This design was run with a modified .lib file in place of the original IHP SG13G2 PDK's. Gate delays, capacitances and power were changed (see the excerpt below), so these are not the results of the original IHP SG13G2. The PDK's .lef, .gds and wire RC files are unchanged.

===== config.mk =====
export PLATFORM = ihp-sg13g2
export DESIGN_NAME = accumulator_cpu
export DESIGN_NICKNAME = d
export VERILOG_FILES = /design/src/rtl/acc_cpu_pkg.sv /design/src/rtl/acc_cpu_imem.sv /design/src/rtl/accumulator_cpu.sv
export SDC_FILE = /design/constraint.sdc
export NUM_CORES = 1
export LEC_CHECK = 0
export CORE_UTILIZATION = 55
export DETAILED_ROUTE_END_ITERATION = 10
export DONT_BUFFER_PORTS = 1
export LIB_FILES = /design/modified/sg13g2_stdcell_typ_1p20V_25C.lib
export PLACE_DENSITY = 0.73
export SLEW_MARGIN = 20
export SYNTH_ARGS = -nofsm -noshare
export SYNTH_HDL_FRONTEND = slang
export SYNTH_SLANG_ARGS = --single-unit

===== constraint.sdc =====
create_clock -name clk -period 5.4 [get_ports clk]
set_input_delay 0.81 -clock clk [delete_from_list [all_inputs] [get_ports clk]]
set_output_delay 0.81 -clock clk [all_outputs]
set_load 0.01 [all_outputs]

===== src/rtl/acc_cpu_pkg.sv =====
// Shared widths, opcodes and instruction field helpers for the accumulator CPU.
package acc_cpu_pkg;

  localparam int unsigned DATA_W    = 8;
  localparam int unsigned ADDR_W    = 4;
  localparam int unsigned MEM_DEPTH = 16;
  localparam int unsigned OPC_W     = 4;
  localparam int unsigned INSTR_W   = OPC_W + DATA_W;

  localparam logic [OPC_W-1:0] OP_NOP  = 4'h0;
  localparam logic [OPC_W-1:0] OP_LOAD = 4'h1;
  localparam logic [OPC_W-1:0] OP_ADD  = 4'h2;
  localparam logic [OPC_W-1:0] OP_SUB  = 4'h3;
  localparam logic [OPC_W-1:0] OP_AND  = 4'h4;
  localparam logic [OPC_W-1:0] OP_OR   = 4'h5;
  localparam logic [OPC_W-1:0] OP_XOR  = 4'h6;
  localparam logic [OPC_W-1:0] OP_NOT  = 4'h7;
  localparam logic [OPC_W-1:0] OP_SHL  = 4'h8;
  localparam logic [OPC_W-1:0] OP_SHR  = 4'h9;
  localparam logic [OPC_W-1:0] OP_HALT = 4'hA;
  localparam logic [OPC_W-1:0] OP_JMP  = 4'hB;
  localparam logic [OPC_W-1:0] OP_JZ   = 4'hC;
  localparam logic [OPC_W-1:0] OP_JC   = 4'hD;

  // Opcode field of an instruction word
  function automatic logic [OPC_W-1:0] instr_opcode(input logic [INSTR_W-1:0] w);
    return w[INSTR_W-1:DATA_W];
  endfunction

  // Immediate field of an instruction word
  function automatic logic [DATA_W-1:0] instr_imm(input logic [INSTR_W-1:0] w);
    return w[DATA_W-1:0];
  endfunction

endpackage


===== src/rtl/acc_cpu_imem.sv =====
// Instruction RAM: async clear to NOP, synchronous write, combinational read.
module acc_cpu_imem
  import acc_cpu_pkg::*;
(
  input  logic               clk,
  input  logic               rst_n,
  input  logic               we,
  input  logic [ADDR_W-1:0]  waddr,
  input  logic [INSTR_W-1:0] wdata,
  input  logic [ADDR_W-1:0]  raddr,
  output logic [INSTR_W-1:0] rdata_c
);

  logic [INSTR_W-1:0] mem_q [MEM_DEPTH];
  logic [INSTR_W-1:0] mem_d [MEM_DEPTH];

  // Next memory contents: single-word update on a write
  always_comb begin
    for (int i = 0; i < int'(MEM_DEPTH); i++) begin
      mem_d[i] = mem_q[i];
    end
    if (we) begin
      mem_d[waddr] = wdata;
    end
  end

  // Storage; reset wipes every word back to NOP
  always_ff @(posedge clk or negedge rst_n) begin
    if (!rst_n) begin
      for (int i = 0; i < int'(MEM_DEPTH); i++) begin
        mem_q[i] <= '0;
      end
    end else begin
      for (int i = 0; i < int'(MEM_DEPTH); i++) begin
        mem_q[i] <= mem_d[i];
      end
    end
  end

  assign rdata_c = mem_q[raddr];

endmodule


===== src/rtl/accumulator_cpu.sv =====
// Single-cycle 8-bit accumulator core with a loadable 16-word instruction RAM.
// Optional branch opcodes (JMP/JZ/JC) are enabled by defining ACC_CPU_BRANCH_EN.
module accumulator_cpu
  import acc_cpu_pkg::*;
(
  input  logic               clk,
  input  logic               reset,
  input  logic               we,
  input  logic [ADDR_W-1:0]  instr_addr,
  input  logic [INSTR_W-1:0] instr_in,
  output logic [DATA_W-1:0]  AC,
  output logic [ADDR_W-1:0]  PC,
  output logic               halted
);

  typedef enum logic {ST_RUN, ST_HALT} state_t;

  state_t             state_q, state_d;
  logic [DATA_W-1:0]  ac_q, ac_d;
  logic [ADDR_W-1:0]  pc_q, pc_d;
  logic               carry_q, carry_d;
  logic               zero_q, zero_d;

  logic [INSTR_W-1:0] ir_c;
  logic [OPC_W-1:0]   opc;
  logic [DATA_W-1:0]  imm;
  logic [DATA_W:0]    add_res;
  logic [DATA_W:0]    sub_res;
  logic               upd_z;

  acc_cpu_imem u_imem (
    .clk     (clk),
    .rst_n   (reset),
    .we      (we),
    .waddr   (instr_addr),
    .wdata   (instr_in),
    .raddr   (pc_q),
    .rdata_c (ir_c)
  );

  // Decode, ALU, flag and PC update; writes and halt both freeze execution
  always_comb begin
    state_d = state_q;
    ac_d    = ac_q;
    pc_d    = pc_q;
    carry_d = carry_q;
    zero_d  = zero_q;
    upd_z   = 1'b0;
    opc     = instr_opcode(ir_c);
    imm     = instr_imm(ir_c);
    add_res = {1'b0, ac_q} + {1'b0, imm};
    sub_res = {1'b0, ac_q} - {1'b0, imm};

    if (!we && state_q == ST_RUN) begin
      pc_d = pc_q + ADDR_W'(1);
      case (opc)
        OP_LOAD: begin
          ac_d  = imm;
          upd_z = 1'b1;
        end
        OP_ADD: begin
          ac_d    = add_res[DATA_W-1:0];
          carry_d = add_res[DATA_W];
          upd_z   = 1'b1;
        end
        OP_SUB: begin
          // Top bit of the widened difference is the borrow (AC < imm)
          ac_d    = sub_res[DATA_W-1:0];
          carry_d = sub_res[DATA_W];
          upd_z   = 1'b1;
        end
        OP_AND: begin
          ac_d  = ac_q & imm;
          upd_z = 1'b1;
        end
        OP_OR: begin
          ac_d  = ac_q | imm;
          upd_z = 1'b1;
        end
        OP_XOR: begin
          ac_d  = ac_q ^ imm;
          upd_z = 1'b1;
        end
        OP_NOT: begin
          ac_d  = ~ac_q;
          upd_z = 1'b1;
        end
        OP_SHL: begin
          ac_d    = {ac_q[DATA_W-2:0], 1'b0};
          carry_d = ac_q[DATA_W-1];
          upd_z   = 1'b1;
        end
        OP_SHR: begin
          ac_d    = {1'b0, ac_q[DATA_W-1:1]};
          carry_d = ac_q[0];
          upd_z   = 1'b1;
        end
        OP_HALT: begin
          pc_d    = pc_q;
          state_d = ST_HALT;
        end
`ifdef ACC_CPU_BRANCH_EN
        OP_JMP: begin
          pc_d = imm[ADDR_W-1:0];
        end
        OP_JZ: begin
          if (zero_q) pc_d = imm[ADDR_W-1:0];
        end
        OP_JC: begin
          if (carry_q) pc_d = imm[ADDR_W-1:0];
        end
`endif
        default: begin
          // NOP and unused opcodes only advance the PC
        end
      endcase
      if (upd_z) begin
        zero_d = (ac_d == '0);
      end
    end
  end

  // Architectural state registers
  always_ff @(posedge clk or negedge reset) begin
    if (!reset) begin
      state_q <= ST_RUN;
      ac_q    <= '0;
      pc_q    <= '0;
      carry_q <= 1'b0;
      zero_q  <= 1'b1;
    end else begin
      state_q <= state_d;
      ac_q    <= ac_d;
      pc_q    <= pc_d;
      carry_q <= carry_d;
      zero_q  <= zero_d;
    end
  end

  assign AC     = ac_q;
  assign PC     = pc_q;
  assign halted = (state_q == ST_HALT);

endmodule


===== ihp-sg13g2_excerpts/config.mk =====
# From ihp-sg13g2/config.mk (excerpt)
# The design's config.mk overrides what is set with ?=.
export DONT_USE_CELLS += \
sg13g2_lgcp_1 \
sg13g2_sighold \
sg13g2_slgcp_1 \
sg13g2_dfrbp_2
export IO_PLACER_V ?= Metal2
export IO_PLACER_H ?= Metal3
export CORE_MARGIN ?= 17.5
export PLACE_DENSITY ?= 0.65
export MIN_ROUTING_LAYER    ?= Metal2
export MAX_ROUTING_LAYER    ?= Metal5

===== ihp-sg13g2_excerpts/tech.lef =====
# From ihp-sg13g2/lef/sg13g2_tech.lef (excerpt)
LAYER Metal1
  TYPE ROUTING ;
  DIRECTION HORIZONTAL ;
  PITCH 0.42 ;
  WIDTH 0.16 ;
END Metal1
LAYER Metal2
  TYPE ROUTING ;
  DIRECTION VERTICAL ;
  PITCH 0.48 ;
  WIDTH 0.20 ;
END Metal2
LAYER Metal3
  TYPE ROUTING ;
  DIRECTION HORIZONTAL ;
  PITCH 0.42 ;
  WIDTH 0.20 ;
END Metal3
LAYER Metal4
  TYPE ROUTING ;
  DIRECTION VERTICAL ;
  PITCH 0.48 ;
  WIDTH 0.20 ;
END Metal4
LAYER Metal5
  TYPE ROUTING ;
  DIRECTION HORIZONTAL ;
  PITCH 0.42 ;
  WIDTH 0.20 ;
END Metal5
# From ihp-sg13g2/lef/sg13g2_stdcell.lef (excerpt)
SITE CoreSite
  CLASS CORE ;
  SIZE 0.48 BY 3.78 ;
END CoreSite

===== ihp-sg13g2_excerpts/setRC.tcl =====
# From ihp-sg13g2/setRC.tcl (excerpt)
# Resistance in kohm and capacitance in pF, per um of wire. Final timing uses extracted values instead.
set_layer_rc -layer Metal2 -resistance 2.53519E-03 -capacitance 1.69121E-04
set_layer_rc -layer Metal3 -resistance 1.54329E-03 -capacitance 1.82832E-04
set_layer_rc -layer Metal4 -resistance 6.31424E-04 -capacitance 1.66454E-04
set_layer_rc -layer Metal5 -resistance 6.84051E-04 -capacitance 8.57431E-05
set_wire_rc -signal -resistance 2.07259E-03 -capacitance 1.73072E-04
set_wire_rc -clock -resistance 2.48603E-03 -capacitance 1.44812E-04

===== ihp-sg13g2_excerpts/modified/cells.lib =====
/* modified .lib: these are not the original PDK's values */
/* An excerpt, not the whole library; the values are the modified ones that the flow read. Cells:
   for some kinds of gate, the type with the most total area after synthesis of the first run. Some
   cells of the worst setup path after synthesis of the first run are included. Delay tables are
   given for some arcs of that path, cut to the rows and columns near its slews and loads. Of an
   arc's conditions, only those that set its delay on the path are kept. The other tables are
   samples, cut to their first index points. Everything else is left out. */
/* /design/modified/sg13g2_stdcell_typ_1p20V_25C.lib (modified) */
library (sg13g2_stdcell_typ_1p20V_25C) {
  delay_model : table_lookup;
  capacitive_load_unit (1,pf);
  leakage_power_unit : "1pW";
  time_unit : "1ns";
  voltage_unit : "1V";
  nom_voltage : 1.2;
  power_lut_template (POWER_7x7ds1) {
    variable_1 : input_transition_time;
    variable_2 : total_output_net_capacitance;
  }
  lu_table_template (TIMING_DELAY_7x7ds1) {
    variable_1 : input_net_transition;
    variable_2 : total_output_net_capacitance;
  }
  power_lut_template (passive_POWER_7x1ds1) {
    variable_1 : input_transition_time;
  }
  cell (sg13g2_a21o_1) {
    area : 12.7008;
    pin (X) {
      direction : "output";
      function : "((A1*A2)+B1)";
      timing () {
        related_pin : "A2";
        timing_sense : positive_unate;
        timing_type : combinational;
        when : "!B1";
        cell_fall (TIMING_DELAY_7x7ds1) {
          index_1 ("0.0186, 0.0966");
          index_2 ("0.001, 0.0234");
          values ( \
            "0.137758, 0.226095", \
            "0.180571, 0.269811" \
          );
        }
      }
    }
    pin (A1) {
      direction : "input";
      capacitance : 0.00187513;
    }
    pin (A2) {
      direction : "input";
      capacitance : 0.00193706;
    }
    pin (B1) {
      direction : "input";
      capacitance : 0.00181582;
    }
  }
  cell (sg13g2_a21oi_1) {
    area : 9.072;
    cell_leakage_power : 165.992;
    pin (Y) {
      direction : "output";
      function : "!((A1*A2)+B1)";
    }
    pin (A1) {
      direction : "input";
      capacitance : 0.0020796;
    }
    pin (A2) {
      direction : "input";
      capacitance : 0.00210415;
    }
    pin (B1) {
      direction : "input";
      capacitance : 0.00198602;
    }
  }
  cell (sg13g2_and4_1) {
    area : 14.5152;
    cell_leakage_power : 147.352;
    pin (X) {
      direction : "output";
      function : "(A*B*C*D)";
      timing () {
        related_pin : "D";
        timing_sense : positive_unate;
        timing_type : combinational;
        cell_rise (TIMING_DELAY_7x7ds1) {
          index_1 ("0.0186, 0.0966, 0.174");
          index_2 ("0.001, 0.0234");
          values ( \
            "0.175983, 0.280369", \
            "0.2112, 0.316068", \
            "0.237065, 0.343252" \
          );
        }
      }
    }
    pin (A) {
      direction : "input";
      capacitance : 0.00225128;
    }
    pin (B) {
      direction : "input";
      capacitance : 0.002371;
    }
    pin (C) {
      direction : "input";
      capacitance : 0.00236663;
    }
    pin (D) {
      direction : "input";
      capacitance : 0.00237419;
    }
  }
  cell (sg13g2_buf_1) {
    area : 7.2576;
    cell_leakage_power : 90.4599;
    pin (X) {
      direction : "output";
      function : "A";
      internal_power () {
        related_pin : "A";
        rise_power (POWER_7x7ds1) {
          index_1 ("0.0186, 0.0966, 0.174");
          index_2 ("0.001, 0.0234");
          values ( \
            "0.00600014, 0.00643064", \
            "0.0057152, 0.00606807", \
            "0.00575509, 0.00601395" \
          );
        }
      }
    }
    pin (A) {
      direction : "input";
      capacitance : 0.00212759;
    }
  }
  cell (sg13g2_buf_2) {
    area : 9.072;
    pin (X) {
      direction : "output";
      function : "A";
      timing () {
        related_pin : "A";
        timing_sense : positive_unate;
        timing_type : combinational;
        cell_rise (TIMING_DELAY_7x7ds1) {
          index_1 ("0.0186, 0.0966");
          index_2 ("0.001, 0.0468");
          values ( \
            "0.0599931, 0.135036", \
            "0.100054, 0.176254" \
          );
        }
      }
    }
    pin (A) {
      direction : "input";
      capacitance : 0.0024621;
    }
  }
  cell (sg13g2_dfrbpq_1) {
    area : 48.9888;
    cell_leakage_power : 367.572;
    pin (Q) {
      direction : "output";
      function : "IQ";
      timing () {
        related_pin : "CLK";
        timing_sense : non_unate;
        timing_type : rising_edge;
        cell_rise (TIMING_DELAY_7x7ds1) {
          index_1 ("0.0186, 0.0966, 0.174");
          index_2 ("0.0234, 0.039, 0.0648");
          values ( \
            "0.274729, 0.328441, 0.41756", \
            "0.32203, 0.375886, 0.464561", \
            "0.35371, 0.407552, 0.496213" \
          );
        }
      }
    }
    pin (CLK) {
      direction : "input";
      capacitance : 0.00276968;
      internal_power () {
        rise_power (passive_POWER_7x1ds1) {
          index_1 ("0.0186, 0.0966, 0.174");
          values ( \
            "0.0108259, 0.0104473, 0.0104732" \
          );
        }
      }
    }
    pin (D) {
      direction : "input";
      capacitance : 0.00141962;
    }
    pin (RESET_B) {
      direction : "input";
      capacitance : 0.00508666;
    }
    ff (IQ,IQN) {
      clear : "RESET_B'";
      clocked_on : "CLK";
      next_state : "D";
    }
  }
  cell (sg13g2_inv_1) {
    area : 5.4432;
    cell_leakage_power : 65.5233;
    pin (Y) {
      direction : "output";
      function : "!(A)";
      timing () {
        related_pin : "A";
        timing_sense : negative_unate;
        timing_type : combinational;
        cell_rise (TIMING_DELAY_7x7ds1) {
          index_1 ("0.0186, 0.0966");
          index_2 ("0.001, 0.0234, 0.039");
          values ( \
            "0.0189195, 0.0781051, 0.117886", \
            "0.0366467, 0.117189, 0.158555" \
          );
        }
      }
    }
    pin (A) {
      direction : "input";
      capacitance : 0.00286745;
    }
  }
  cell (sg13g2_mux2_1) {
    area : 18.144;
    cell_leakage_power : 256.193;
    pin (X) {
      direction : "output";
      function : "(!S*A0)+(S*A1)";
      internal_power () {
        related_pin : "S";
        rise_power (POWER_7x7ds1) {
          index_1 ("0.0186, 0.0966");
          index_2 ("0.001, 0.0234");
          values ( \
            "0.00671681, 0.00699845", \
            "0.00664922, 0.00691658" \
          );
        }
      }
    }
    pin (A0) {
      direction : "input";
      capacitance : 0.00225225;
    }
    pin (A1) {
      direction : "input";
      capacitance : 0.00233653;
    }
    pin (S) {
      direction : "input";
      capacitance : 0.00409075;
    }
  }
  cell (sg13g2_mux4_1) {
    area : 38.1024;
    pin (X) {
      direction : "output";
      function : "(A0*(!S0*!S1))+(A1*(S0*!S1))+(A2*(!S0*S1))+(A3*(S0*S1))";
      timing () {
        related_pin : "S0";
        timing_sense : negative_unate;
        timing_type : combinational;
        when : "(A2 * !A3 * S1)";
        cell_fall (TIMING_DELAY_7x7ds1) {
          index_1 ("0.0186, 0.0966");
          index_2 ("0.001, 0.0234, 0.039");
          values ( \
            "0.185093, 0.26199, 0.300205", \
            "0.222707, 0.299469, 0.337787" \
          );
        }
      }
    }
    pin (A0) {
      direction : "input";
      capacitance : 0.00225374;
    }
    pin (A1) {
      direction : "input";
      capacitance : 0.00223539;
    }
    pin (A2) {
      direction : "input";
      capacitance : 0.00225265;
    }
    pin (A3) {
      direction : "input";
      capacitance : 0.00230268;
    }
    pin (S0) {
      direction : "input";
      capacitance : 0.00668151;
    }
    pin (S1) {
      direction : "input";
      capacitance : 0.00406462;
    }
  }
  cell (sg13g2_nand2_1) {
    area : 7.2576;
    cell_leakage_power : 101.557;
    pin (Y) {
      direction : "output";
      function : "!(A*B)";
    }
    pin (A) {
      direction : "input";
      capacitance : 0.00277049;
    }
    pin (B) {
      direction : "input";
      capacitance : 0.002859;
    }
  }
  cell (sg13g2_nand4_1) {
    area : 10.8864;
    pin (Y) {
      direction : "output";
      function : "!(A*B*C*D)";
      timing () {
        related_pin : "A";
        timing_sense : negative_unate;
        timing_type : combinational;
        cell_fall (TIMING_DELAY_7x7ds1) {
          index_1 ("0.0186, 0.0966, 0.174");
          index_2 ("0.001, 0.0234");
          values ( \
            "0.0719992, 0.297625", \
            "0.104938, 0.339571", \
            "0.128146, 0.381459" \
          );
        }
      }
    }
    pin (A) {
      direction : "input";
      capacitance : 0.00275619;
    }
    pin (B) {
      direction : "input";
      capacitance : 0.00288993;
    }
    pin (C) {
      direction : "input";
      capacitance : 0.00290791;
    }
    pin (D) {
      direction : "input";
      capacitance : 0.00287937;
    }
  }
  cell (sg13g2_nor2_1) {
    area : 7.2576;
    cell_leakage_power : 75.4604;
    pin (Y) {
      direction : "output";
      function : "!(A+B)";
      timing () {
        related_pin : "A";
        timing_sense : negative_unate;
        timing_type : combinational;
        cell_rise (TIMING_DELAY_7x7ds1) {
          index_1 ("0.0186, 0.0966");
          index_2 ("0.001, 0.0234, 0.039");
          values ( \
            "0.0536933, 0.221334, 0.336251", \
            "0.0839816, 0.261171, 0.376475" \
          );
        }
      }
    }
    pin (A) {
      direction : "input";
      capacitance : 0.00276702;
    }
    pin (B) {
      direction : "input";
      capacitance : 0.00265634;
    }
  }
  cell (sg13g2_o21ai_1) {
    area : 9.072;
    cell_leakage_power : 150.702;
    pin (Y) {
      direction : "output";
      function : "!((A1+A2)*B1)";
      timing () {
        related_pin : "A1";
        timing_sense : negative_unate;
        timing_type : combinational;
        cell_rise (TIMING_DELAY_7x7ds1) {
          index_1 ("0.0186, 0.0966");
          index_2 ("0.001, 0.0234");
          values ( \
            "0.0842203, 0.28177", \
            "0.120139, 0.3226" \
          );
        }
      }
    }
    pin (A1) {
      direction : "input";
      capacitance : 0.00296696;
    }
    pin (A2) {
      direction : "input";
      capacitance : 0.00293973;
    }
    pin (B1) {
      direction : "input";
      capacitance : 0.00282447;
    }
  }
  cell (sg13g2_or3_1) {
    area : 12.7008;
    cell_leakage_power : 142.65;
    pin (X) {
      direction : "output";
      function : "(A+B+C)";
      timing () {
        related_pin : "A";
        timing_sense : positive_unate;
        timing_type : combinational;
        cell_rise (TIMING_DELAY_7x7ds1) {
          index_1 ("0.0186, 0.0966");
          index_2 ("0.001, 0.0234, 0.039");
          values ( \
            "0.0581008, 0.118977, 0.158316", \
            "0.0948978, 0.156129, 0.195432" \
          );
        }
      }
    }
    pin (A) {
      direction : "input";
      capacitance : 0.00210133;
    }
    pin (B) {
      direction : "input";
      capacitance : 0.00204738;
    }
    pin (C) {
      direction : "input";
      capacitance : 0.00194649;
    }
  }
  cell (sg13g2_xnor2_1) {
    area : 14.5152;
    cell_leakage_power : 218.139;
    pin (Y) {
      direction : "output";
      function : "!(A^B)";
      timing () {
        related_pin : "A";
        timing_sense : non_unate;
        timing_type : combinational;
        cell_rise (TIMING_DELAY_7x7ds1) {
          index_1 ("0.0186, 0.0966");
          index_2 ("0.001, 0.0234");
          values ( \
            "0.069627, 0.238611", \
            "0.10488, 0.279786" \
          );
        }
      }
    }
    pin (A) {
      direction : "input";
      capacitance : 0.00556557;
    }
    pin (B) {
      direction : "input";
      capacitance : 0.00503743;
    }
  }
}

(results with the modified .lib)
; ---- Word level (Yosys, flattened, before mapping)
; Index checks and enable logic that the tools add are counted.
[totals]
regBits = 205
[op_classes]
n_addsub = 3
magnitude_cmp = 3
n_eq_ne = 10
n_mux = 7
bitwise = 8
n_reduce_logical = 7
[op_table]
columns = operator, count
row1 = 192-bit bitwise mux, 1
row2 = 8-bit case mux with 9 select lines, 1
row3 = 12-bit binary-select mux with 4-bit select, 1
row4 = 12-bit demux with 4-bit select, 1
row5 = 12-bit 2-to-1 mux, 3
row6 = "4-bit by 3-bit == test with 1-bit output, second input constant", 4
row7 = "4-bit == test, second input constant", 3
row8 = "5-bit >= comparator, second input constant", 2
row9 = 4-bit NOT with 5-bit output, 2
row10 = 9-bit nonzero test, 1
row11 = 8-bit adder, 1
row12 = 8-bit bitwise AND, 1
row13 = "4-bit by 2-bit == test with 1-bit output, second input constant", 2
row14 = 8-bit NOT, 1
row15 = 8-bit OR, 1
row16 = 8-bit subtractor, 1
row17 = 8-bit XOR, 1
row18 = 2-bit AND reduction, 3
row19 = "5-bit by 1-bit < comparator with 1-bit output, second input constant", 1
row20 = "4-bit by 1-bit adder with 4-bit output, second input constant", 1
row21 = "4-bit by 1-bit == test with 1-bit output, second input constant", 1
row22 = 1-bit logical AND, 2
row23 = 1-bit NOT, 2
row24 = 1-bit zero test, 1

; ---- Logic depth before layout (Yosys ltp)
; Gate-level depths: netlist of the first run.
[logic_depth]
depth_word = 7
mapped_depth = 16

; ---- Cells and area by module
; A second synthesis of the first run with hierarchy kept.
[unflattened]
hier_cells = 855
hier_area_um2 = 19439.9
[by_module_without_submodules]
columns = mod, n_inst, cells_per_inst, area_each_um2, seq_area_each_um2
row1 = acc_cpu_imem, 1, 554, 16018.4, 9405.8
row2 = accumulator_cpu, 1, 301, 3421.4, 636.9

; ---- Worst setup path before layout of the first run
; OpenSTA, ideal clock, no wires.
[synth_path]
kind = register -> register
from = register pc_q[0], in the netlist PC[0]
to = register ac_q[7], in the netlist AC[7]
setup_ns = 0.149
t_arrival_ns = 2.577
required_ns = 5.251
slack_ns = 2.674
stages_incl_launch_ff = 17
synth_period_minus_slack_ns = 2.726
cell_sequence = dfrbpq_1 > buf_16 > buf_8 > mux4_1 > nand2_1 > and4_1 > buf_2 > nand4_1 > buf_4 > mux2_1 > nand4_1 > and2_1 > a21o_1 > a21o_1 > a221oi_1 > a21o_1 > and3_1
[synth_between]
elab_chain_len = 7
elab_cells_between_ends = 21
cone_classes = add/sub: 2 / eq/ne: 9 / mux: 4 / bitwise: 4 / reduce/logical: 2
[synth_rtl]
columns = item, line_no
row1 = start: declaration, accumulator_cpu.sv:20  ; logic [ADDR_W-1:0] pc_q, pc_d;
row2 = start signal: assignment, accumulator_cpu.sv:134  ; pc_q <= pc_d;
row3 = 4-bit NOT with 5-bit output (not written as such) *, acc_cpu_imem.sv:40  ; assign rdata_c = mem_q[raddr];
row4 = 12-bit binary-select mux with 4-bit select *, acc_cpu_imem.sv:40
row5 = 12-bit 2-to-1 mux (not written as such) * (2 in series), acc_cpu_imem.sv:40
row6 = "parallel branches: the longest is 3 deep, another holds 8-bit subtractor", -
row7 = end signal: assignment, accumulator_cpu.sv:127  ; ac_q <= '0;
row8 = end signal: assignment, accumulator_cpu.sv:133  ; ac_q <= ac_d;
row9 = end: declaration, accumulator_cpu.sv:19  ; logic [DATA_W-1:0] ac_q, ac_d;
; Mark *: on every way between the ends. The select of a mux whose other input is x is not followed.
; A chain may end at the register's enable or synchronous reset.

; ---- Worst setup path in the final report of the first run
; Ends and elaborated chain as after synthesis.

; ---- Cells and area after synthesis of the first run, for the excerpt's cell types
[synth_cell_usage]
columns = cell_type, count, area_um2
row1 = dfrbpq_1, 205, 10042.7
row2 = mux2_1, 200, 3628.8
row3 = mux4_1, 52, 1981.3
row4 = buf_1, 64, 464.5
row5 = nand2_1, 43, 312.1
row6 = o21ai_1, 33, 299.4
row7 = nor2_1, 38, 275.8
row8 = xnor2_1, 16, 232.2
row9 = a21oi_1, 20, 181.4
row10 = nand4_1, 12, 130.6
row11 = a21o_1, 10, 127.0
row12 = and4_1, 6, 87.1
row13 = inv_1, 14, 76.2
row14 = buf_2, 7, 63.5
row15 = or3_1, 3, 38.1
row16 = other types (19), 131, 1574.3
row17 = all cells, 854, 19515.1

; ---- Cell delays on the worst setup path before layout of the first run
; OpenSTA, ideal clock, no wires.
[synth_launch]
kind = register -> register
launch_clk_at_ns = 0.0000
[synth_path_arcs]
columns = cell_type, pins, edges, input_transition_ns, fanout, output_load_pF, arc_delay_ns, t_out_ns
row1 = dfrbpq_1, CLK to Q, rise to rise, 0.0000, 2, 0.0263, 0.2734, 0.2734
row2 = buf_16, A to X, rise to rise, 0.1423, 8, 0.0723, 0.1312, 0.4046
row3 = buf_8, A to X, rise to rise, 0.0397, 10, 0.0721, 0.1006, 0.5052
row4 = mux4_1, S0 to X, rise to fall, 0.0530, 1, 0.0027, 0.2076, 0.7128
row5 = nand2_1, A to Y, fall to rise, 0.0358, 2, 0.0054, 0.0516, 0.7644
row6 = and4_1, D to X, rise to rise, 0.0546, 1, 0.0025, 0.1993, 0.9637
row7 = buf_2, A to X, rise to rise, 0.0470, 7, 0.0215, 0.1083, 1.0720
row8 = nand4_1, A to Y, rise to fall, 0.0595, 2, 0.0074, 0.1549, 1.2269
row9 = buf_4, A to X, fall to fall, 0.1535, 10, 0.0273, 0.1465, 1.3734
row10 = mux2_1, S to X, fall to rise, 0.0430, 2, 0.0050, 0.1315, 1.5049
row11 = nand4_1, A to Y, rise to fall, 0.0385, 3, 0.0070, 0.1417, 1.6466
row12 = and2_1, A to X, fall to fall, 0.1539, 2, 0.0040, 0.1426, 1.7893
row13 = a21o_1, A2 to X, fall to fall, 0.0354, 3, 0.0073, 0.1721, 1.9613
row14 = a21o_1, A1 to X, fall to fall, 0.0551, 1, 0.0020, 0.1492, 2.1106
row15 = a221oi_1, B1 to Y, fall to rise, 0.0346, 2, 0.0048, 0.1846, 2.2952
row16 = a21o_1, B1 to X, rise to rise, 0.1775, 1, 0.0024, 0.1552, 2.4504
row17 = and3_1, A to X, rise to rise, 0.0418, 1, 0.0014, 0.1269, 2.5773
[synth_capture]
t_arrival_ns = 2.5773
required_ns = 5.2510
slack_ns = 2.6737

(results with the modified .lib)
==> results.toml, run 1 <==
[floorplan]
initial_utilization_pct = 56.1
die_height_um = 223
die_area_um2 = 49900
coreArea_um2 = 34800
rows = 49
nWellTaps = 0
ioPinCount = 32
die_x_um = 223

[clocking]
clock_sinks = 205
cts_tree = "built"
cts_made_buffers = 31
root_buffer = "buf_8"
post-cts-setup-buffer-count = 0
ctsResizeCount = 0
cts_hold_buffers = 0
clk_pin_slew_ps = 30
htree_levels = 2
cts_buffer_depth = 3
clk_latency_ps = 320

[sta]
drv_fanout = 0
hold_viol = 0
worstMarginPinSlew_ps = 1210
fmax_mhz = 257
max_slew_margin_pct = 51.7
grt_setup_unrepaired = "no"
skew_ps = 4.49
min_period_over_period_pct = 71.9
finalSetupViolCount = 0
setup_tns_ps = 0
fin_crit_ps = 3880
drv_slew = 0

[routing]
viasPerCell = 8.26
drc = 0
drtAntennaViolNets = 0
metal3WireLength_mm = 15.1
wl_mm = 35.1
dr_wl_metal4_mm = 1.62
drtPass1Iterations = 5
wl_metal2_mm = 18.4
wire_per_inst_um = 41.1
drt_iter0_drc = 430
vias = 7058

[synthesis]
synth_cells = 854
ys_types = 34
yosys_warnings = 1
syn_avg_cell_area_um2 = 22.9
syn_area_um2 = 19500
synthesis.nets = 873
ys_seq_area_share_pct = 51.5
synth_seq_cells = 205
synth_ff_type = "dfrbpq_1"

[job]
drv_cap = 0

[setup_path]
r2r_end = "AC[7]$_DFFE_PN0P_"
cpMaxStageDelayCell = "dfrbpq_1"
cp.arrival_ps = 4060
cpMostUsedCell = "buf_1"
setup.worst_path.class = "flop to flop"
cp-endpoint = "AC[7]$_DFFE_PN0P_"
path_buf_inv = 4
reg2reg_depth = 16
critPathRequiredTime_ps = 5570
crit_path_start_kind = "flop"
crit_fanout = 8
reg2reg_setup_slack_ps = 1520
critPathLaunch = "PC[0]$_DFFE_PN0P_"
crit_chain = "buf_1 > buf_1 > buf_1 > mux4_1 > nand2_1 > nand3_1 > o21ai_1 > buf_1 > nand2_2 > a21o_1 > a221oi_1 > a21oi_2 > a21o_1 > a221oi_1 > a21o_1 > and3_1"
cp.depth = 16
path_delay_family = "compound AO/OA/AOI/OAI gates"
reg2reg_from = "PC[0]$_DFFE_PN0P_"
cp_slowest_stage_delay_ps = 390
endpoint_kind = "flop"

[global_routing]
grt_overflow_total = 0
track_usage_pct = 9.12
grt_start_max_net_pins = 206
antenna_found_initial = 0
grt_pass1_wl_mm = 53.7
grt_pass1_vias = 7228

[placement]
dp_hpwl_mm = 24.3
port_buffers = 0
gp_congestion = 0.505

[power]
ir_worst_vdd_mv = 5.11
powerDensity_nw_per_um2 = 291
p_leak_nw = 1240
power_w = 0.00595

[final_layout]
area_growth_pct = 4.76
antenna_cells = 0
drive_above_1_share_pct = 5.15
final_nets = 872

[hold_path]
hold_path.class = "flop to flop"
hold_start = "u_imem.mem_q[14]$_DFFE_PN0P_"
min_path_cells = 1

[status]
status = "finished clean"
==> power by group <==
group          internal (W)  switching, W  total, W
clock network      0.000870      0.000427   0.00130
registers           0.00248      0.000152   0.00264
logic              0.000902       0.00111   0.00201
total               0.00426       0.00169   0.00595
==> layout by cell type, fill, tap and decap left out <==
cell        n
dfrbpq_1  205
mux2_1    200
mux4_1     52
buf_1      51
nand2_1    43
nor2_1     38
o21ai_1    33
buf_16     28
nand3_1    24
a21oi_1    20
nor3_1     16
a22oi_1    16
xnor2_1    16
inv_1      14
nand4_1    12
nor2b_1    10
a21o_1     10
nand2b_1    9
and2_1      9
and4_1      6
a221oi_1    6
buf_8       6
nor4_1      5
nor4_2      5
or3_1       3
or2_1       3
and3_1      3
nand2_2     2
nand3b_1    2
a21oi_2     2
or4_1       2
xor2_1      2
buf_2       1
==> cells in the mapped netlist, types with 7 or more instances <==
library cell	number	area [µm²]
nand4_1	12	131
dfrbpq_1	205	10000
a22oi_1	16	174
inv_1	14	76.2
nand2b_1	9	81.6
nand2_1	43	312
a21oi_1	20	181
o21ai_1	33	299
a21o_1	10	127
and2_1	9	81.6
nor2b_1	10	90.7
nor2_1	38	276
buf_2	7	63.5
nand3_1	24	218
buf_4	7	102
buf_1	64	464
mux2_1	200	3630
mux4_1	52	1980
nor3_1	16	145
xnor2_1	16	232
==> registers in the layout, summed over array words and instances, names as in the netlist <==
| name | cells |
|---|---|
| u_imem.mem_q | 192 |
| PC | 4 |
| halted | 1 |
| AC | 8 |
==> cell families (layout without fill, tap and decap cells) <==
kind of cell | Yosys count | count (layout) | share of synthesized area, %
compound gates | 87 | 87 | 4.60
mux | 252 | 252 | 28.7
buf+inv | 100 | 100 | 4.81
simple gates | 192 | 192 | 9.05
xor+xnor | 18 | 18 | 1.34
flops | 205 | 205 | 51.5
==> through the flow <==
stage,utilization [%],hold WS (ps),std cells,worst slack [ps],cell area [µm²]
floorplan,-,338,854,2670,19500
global placement,54.8,349,820,1750,19000
detailed placement,54.8,351,820,1610,19000
CTS,58.8,362,854,1600,20400
global route,58.8,365,854,1340,20400
finish,58.8,359,854,1520,20400
==> routing by layer <==
| metal | vias up | track usage [%] | share of wire (%) |
|---|---|---|---|
| Metal3 | 285 | 13.9 | 43 |
| Metal5 | - | 0 | 0.18 |
| Metal4 | 8 | 0.487 | 4.6 |
| Metal1 | 3329 | - | - |
| Metal2 | 3436 | 23.1 | 52 |
==> worst reg2reg max path, stage delays in order (launching register included) <==
cell and delay, ps:
dfrbpq_1 390, buf_1 270, buf_1 280, buf_1 360, mux4_1 300, nand2_1 60, nand3_1 120, o21ai_1 220
buf_1 280, nand2_2 130, a21o_1 220, a221oi_1 270, a21oi_2 120, a21o_1 190, a221oi_1 230, a21o_1 170
and3_1 130
==> worst min-delay path by stage <==
stage,end,slack (ps)
floorplan,u_imem.mem_q[60]$_DFFE_PN0P_,340
global placement,u_imem.mem_q[153]$_DFFE_PN0P_,350
detailed placement,u_imem.mem_q[60]$_DFFE_PN0P_,350
CTS,u_imem.mem_q[189]$_DFFE_PN0P_,360
global route,u_imem.mem_q[4]$_DFFE_PN0P_,370
finish,u_imem.mem_q[14]$_DFFE_PN0P_,360
==> final cells by class <==
cell class                 instances  area (µm²)
fill                            1629       14300
sequential                       205       10000
multi-input combinational        549        8530
clock buffer                      34        1410
timing repair buffer              52         379
inverter                          14        76.2
Note: power is estimated with default switching activity, not from simulation.
==> run 2, diff against run 1 <==
--- a/config.mk
+++ b/config.mk
@@ -9,7 +9,7 @@
 export DETAILED_ROUTE_END_ITERATION = 10
 export DONT_BUFFER_PORTS = 1
 export LIB_FILES = /design/modified/sg13g2_stdcell_typ_1p20V_25C.lib
-export PLACE_DENSITY = 0.73
+export PLACE_DENSITY = 0.76
 export SLEW_MARGIN = 20
 export SYNTH_ARGS = -nofsm -noshare
 export SYNTH_HDL_FRONTEND = slang
==> constraint.sdc (replaced) <==
create_clock -name clk -period 3.2 [get_ports clk]
set_input_delay 0.48 -clock clk [delete_from_list [all_inputs] [get_ports clk]]
set_output_delay 0.48 -clock clk [all_outputs]
set_load 0.01 [all_outputs]
(results with the modified .lib)
==> results.toml, run 2 (synthesis gave the netlist of run 1 again) <==
[sta]
setup_tns_ps = 0
drv_slew = 0
min_period_over_period_pct = 98.7
fin_crit_ps = 3160
holdWs_ps = 294
max_slew_margin_pct = 62.4
fin_ws_ps = 41.9
drv_fanout = 0
hold_viol = 0
finalSetupViolCount = 0
worstMarginPinSlew_ps = 942
grt_setup_unrepaired = "yes"
skew_ps = 6.14
fmax_mhz = 317

[setup_path]
reg2reg_setup_slack_ps = 40
r2r_end = "AC[7]$_DFFE_PN0P_"
crit_path_start_kind = "flop"
reg2reg_from = "PC[0]$_DFFE_PN0P_"
cp.arrival_ps = 3330
reg2reg_depth = 14
setup.worst_path.class = "flop to flop"
crit_fanout = 4
critPathRequiredTime_ps = 3370
endpoint_kind = "flop"

[hold_path]
hold_start = "instr_in[3]"
hold_path.class = "input pin to flop"
worstHoldEndpoint = "u_imem.mem_q[111]$_DFFE_PN0P_"
min_path_cells = 1

[status]
status = "finished clean"

[placement]
gp_congestion = 0.483
dp_slack_ps = 62.0
port_buffers = 0
dp.cells = 847
dp_hpwl_mm = 25.7

[global_routing]
grt_pass1_vias = 7321
grt_pass1_wl_mm = 55.3
antenna_found_initial = 0
grt_overflow_total = 0
track_usage_pct = 9.37
grt_start_max_net_pins = 206

[floorplan]
die_height_um = 223
die_x_um = 223
nWellTaps = 0
ioPinCount = 32
initial_utilization_pct = 56.1
die_area_um2 = 49900
coreArea_um2 = 34800
rows = 49

[clocking]
htree_levels = 2
clk_latency_ps = 320
cts_made_buffers = 31
clk_pin_slew_ps = 30
cts_tree = "built"
cts_buffer_depth = 3
root_buffer = "buf_8"
clock_sinks = 205

[routing]
drt_iter0_drc = 435
drtPass1Iterations = 4
wl_mm = 36.1
wire_per_inst_um = 40.8
drtAntennaViolNets = 0
vias = 7203
viasPerCell = 8.14
drc = 0

[power]
powerDensity_nw_per_um2 = 491
p_leak_nw = 1230
ir_worst_vdd_mv = 6.45

[final_layout]
layout_commonest_cell = "dfrbpq_1"
final_nets = 903
antenna_cells = 0
layout_common_cells = "dfrbpq_1 (205), mux2_1 (200), buf_1 (65), mux4_1 (52), nand2_1 (42)"
drive_above_1_share_pct = 7.34
stdcell_count = 885
largest_reg_flops = 192
area_growth_pct = 6.39
top_register = "u_imem.mem_q"

[job]
drv_cap = 0
## run 2: worst max-delay path: stages (launching register included)
cell and delay [ps]:
dfrbpq_1 270, buf_1 210, mux4_1 270, nand2_1 70, nand4_1 270, nor4_2 350
buf_2 190, a21oi_2 50, mux2_1 170, nor4_2 230, a21oi_2 160, a21o_1 200
a221oi_1 250, a21o_1 180, and3_1 130
## run 2: power by group
part           internal [W]  switching, W
Sequential          0.00419      0.000260
Combinational       0.00162       0.00194
Clock               0.00147      0.000714
## run 2: layer usage
layer	global-route usage (%)	wire length, µm	vias to the layer above
Metal1	-	-	3387
Metal2	24.4	19300	3542
Metal4	0.331	1660	3
Metal3	13.9	15200	271
Metal5	0	13	-
## run 2: worst max-delay path by stage
stage                            startpoint                 to  slack (ps)  cells past startpoint
after detailed placement  PC[1]$_DFFE_PN0P_  AC[7]$_DFFE_PN0P_          60                     14
after global placement    PC[3]$_DFFE_PN0P_  AC[7]$_DFFE_PN0P_         180                     13
after CTS                 PC[0]$_DFFE_PN0P_  AC[7]$_DFFE_PN0P_          50                     14
after floorplan           PC[0]$_DFFE_PN0P_  AC[7]$_DFFE_PN0P_         470                     16
after global routing      PC[0]$_DFFE_PN0P_  AC[7]$_DFFE_PN0P_         -60                     15
final                     PC[0]$_DFFE_PN0P_  AC[7]$_DFFE_PN0P_          40                     14
## run 2: timing repair
| action | in CTS | in global routing |
|---|---|---|
| setup endpoints to repair | 0 | 5 |
| hold buffers | 0 | 0 |
| setup buffers | 0 | 4 |
| resized for setup | 0 | 10 |
## run 2: area by class of cell
class	count	area, µm²
Clock buffer	34	1410
Fill cell	1576	14000
Inverter	14	76.2
Multi-Input combinational cell	549	8560
Sequential cell	205	10000
Timing Repair Buffer	83	673
## run 2: metrics by stage
step           cell area [µm²]  utilization, %  total power, W
3_3_place_gp             19300            55.4         0.00772
3_5_place_dp             19300            55.4         0.00790
2_1_floorplan            19500               -         0.00714
4_1_cts                  20700            59.5          0.0101
5_1_grt                  20800            59.7          0.0106
6_report                 20800            59.7          0.0102
==> run 3, diff against run 2 <==
--- a/config.mk
+++ b/config.mk
@@ -5,11 +5,12 @@
 export SDC_FILE = /design/constraint.sdc
 export NUM_CORES = 1
 export LEC_CHECK = 0
-export CORE_UTILIZATION = 55
+export CORE_ASPECT_RATIO = 0.9
+export CORE_UTILIZATION = 30
+export CTS_BUF_LIST = sg13g2_buf_16
 export DETAILED_ROUTE_END_ITERATION = 10
 export DONT_BUFFER_PORTS = 1
 export LIB_FILES = /design/modified/sg13g2_stdcell_typ_1p20V_25C.lib
-export PLACE_DENSITY = 0.76
 export SLEW_MARGIN = 20
 export SYNTH_ARGS = -nofsm -noshare
 export SYNTH_HDL_FRONTEND = slang
(results with the modified .lib)
==> results.toml, run 3 (synthesis gave the netlist of run 1 again) <==
[status]
status = "finished clean"

[floorplan]
die_area_um2 = 84200
coreArea_um2 = 63900
ioPinCount = 32
initial_utilization_pct = 30.5
rows = 63
die_x_um = 304
nWellTaps = 0
die_height_um = 277

[sta]
drv_fanout = 0
drv_slew = 0
hold_viol = 0
min_period_over_period_pct = 95.6
max_slew_margin_pct = 60.8
worstMarginPinSlew_ps = 983
finalSetupViolCount = 0
fin_crit_ps = 3060
skew_ps = 9.93
fmax_mhz = 327
fin_ws_ps = 142

[clocking]
cts_hold_buffers = 0
clk_pin_slew_ps = 30
htree_levels = 2
clock_sinks = 205
cts_made_buffers = 31
root_buffer = "buf_16"
cts_buffer_depth = 3
clk_latency_ps = 270
cts_tree = "built"

[final_layout]
antenna_cells = 0
largest_reg_flops = 192
layout_commonest_cell = "dfrbpq_1"
final_area_um2 = 21000
fill_cells = 3949
top_register = "u_imem.mem_q"
drive_above_1_share_pct = 7.80
fin_util_pct = 32.8
area_growth_pct = 7.53
final_nets = 916
layout_common_cells = "dfrbpq_1 (204), mux2_1 (200), buf_1 (72), mux4_1 (52), nand2_1 (43)"

[setup_path]
setup.worst_path.class = "flop to flop"
cp_slowest_stage_delay_ps = 280
cp.arrival_ps = 3170
crit_path_start_kind = "flop"
cpMaxStageDelayCell = "dfrbpq_1"
path_buf_inv = 3
endpoint_kind = "flop"
path_delay_family = "compound AO/OA/AOI/OAI gates"
crit_chain = "buf_8 > buf_2 > mux4_1 > nand2_1 > and4_1 > nor4_2 > buf_2 > a221oi_1 > nand4_1 > and2_1 > a21o_1 > a21o_1 > a221oi_1 > a21o_1 > and3_1"
crit_fanout = 7
reg2reg_setup_slack_ps = 140
critPathRequiredTime_ps = 3310
cpMostUsedCell = "a21o_1"

[placement]
dp_hpwl_mm = 26.1
port_buffers = 0
dp_slack_ps = 32.9
post_dp_cell_area_um2 = 19400
gp_congestion = 0.462

[power]
netSwitchingPower_w = 0.00293
seq_power_share_pct = 42.9
pwr-share-comb_pct = 34.6
intPower_w = 0.00746
ir_worst_vdd_mv = 10.6
powerDensity_nw_per_um2 = 495
p_leak_nw = 3490
p_clk_share_pct = 22.5
swShare_pct = 28.2

[global_routing]
antenna_found_initial = 0
grt_pass1_wl_mm = 55.7
track_usage_pct = 5.67
grt_pass1_vias = 7387
grt_overflow_total = 0
grt_start_max_net_pins = 206

[hold_path]
hold_path.class = "input pin to async pin"

[routing]
drt_iter0_drc = 416
vias = 6929
drc = 0
drtAntennaViolNets = 0
wl_mm = 37.3
viasPerCell = 7.72
wire_per_inst_um = 41.5
drtPass1Iterations = 4

[job]
drv_cap = 0
run 3: metrics by stage:
stage                     setup TNS, ps  std cells  hold slack, ps  power [W]
after floorplan                       0        854             338    0.00714
after global placement                0        857             349    0.00791
after detailed placement              0        857             351    0.00797
after CTS                             0        891             324     0.0103
after global routing              -21.7        898             330     0.0109
final                                 0        898             348     0.0104
run 3: layout make-up:
cell class | instances | area, µm² | area share [%]
repair buffers | 96 | 807 | 3.85
flip-flops and latches | 205 | 10000 | 47.9
inverters | 14 | 76.2 | 0.363
multi-input cells | 549 | 8550 | 40.7
clock inverters | 1 | 10.9 | 0.0519
clock buffers | 33 | 1500 | 7.13
run 3: power by group through the flow:
stage / registers [W] / clock network [W] / logic [W]
after floorplan: 0.00436 / 0 / 0.00278
after global placement: 0.00448 / 0 / 0.00343
after detailed placement: 0.00448 / 0 / 0.00349
after CTS: 0.00447 / 0.00235 / 0.00349
after global routing: 0.00452 / 0.00244 / 0.00391
final: 0.00446 / 0.00234 / 0.00359
run 3: metal layers:
metal,GRT usage [%],up-vias,wire (µm)
Metal3,10.0,126,18300
Metal1,-,3410,-
Metal2,12.7,3393,18000
Metal5,0,-,0
Metal4,0.204,0,1000
run 3: worst register-to-register path, stage delays in order (launching register included):
cell and delay (ps):
dfrbpq_1 280, buf_8 140, buf_2 120, mux4_1 230, nand2_1 70, and4_1 250
nor4_2 70, buf_2 120, a221oi_1 230, nand4_1 240, and2_1 180, a21o_1 200
a21o_1 160, a221oi_1 280, a21o_1 190, and3_1 140
run 3: path summary, 6_finish.rpt:
| path | cells after the start | start | to |
|---|---|---|---|
| max in group asynchronous | 0 | reset | u_imem.mem_q[130]$_DFFE_PN0P_ |
| worst max register to register | 15 | PC[0]$_DFFE_PN0P_ | AC[7]$_DFFE_PN0P_ |
| worst min-delay path | 0 | reset | u_imem.mem_q[187]$_DFFE_PN0P_ |
| min in group clk | 1 | instr_in[0] | u_imem.mem_q[168]$_DFFE_PN0P_ |
| worst min register to register | 1 | u_imem.mem_q[27]$_DFFE_PN0P_ | u_imem.mem_q[27]$_DFFE_PN0P_ |
| worst max-delay path | 15 | PC[0]$_DFFE_PN0P_ | AC[7]$_DFFE_PN0P_ |
run 3: what timing repair did:
| action | in CTS | in global routing |
|---|---|---|
| gates resized for setup | 0 | 9 |
| setup endpoints to repair | 0 | 2 |
| setup buffers | 0 | 7 |
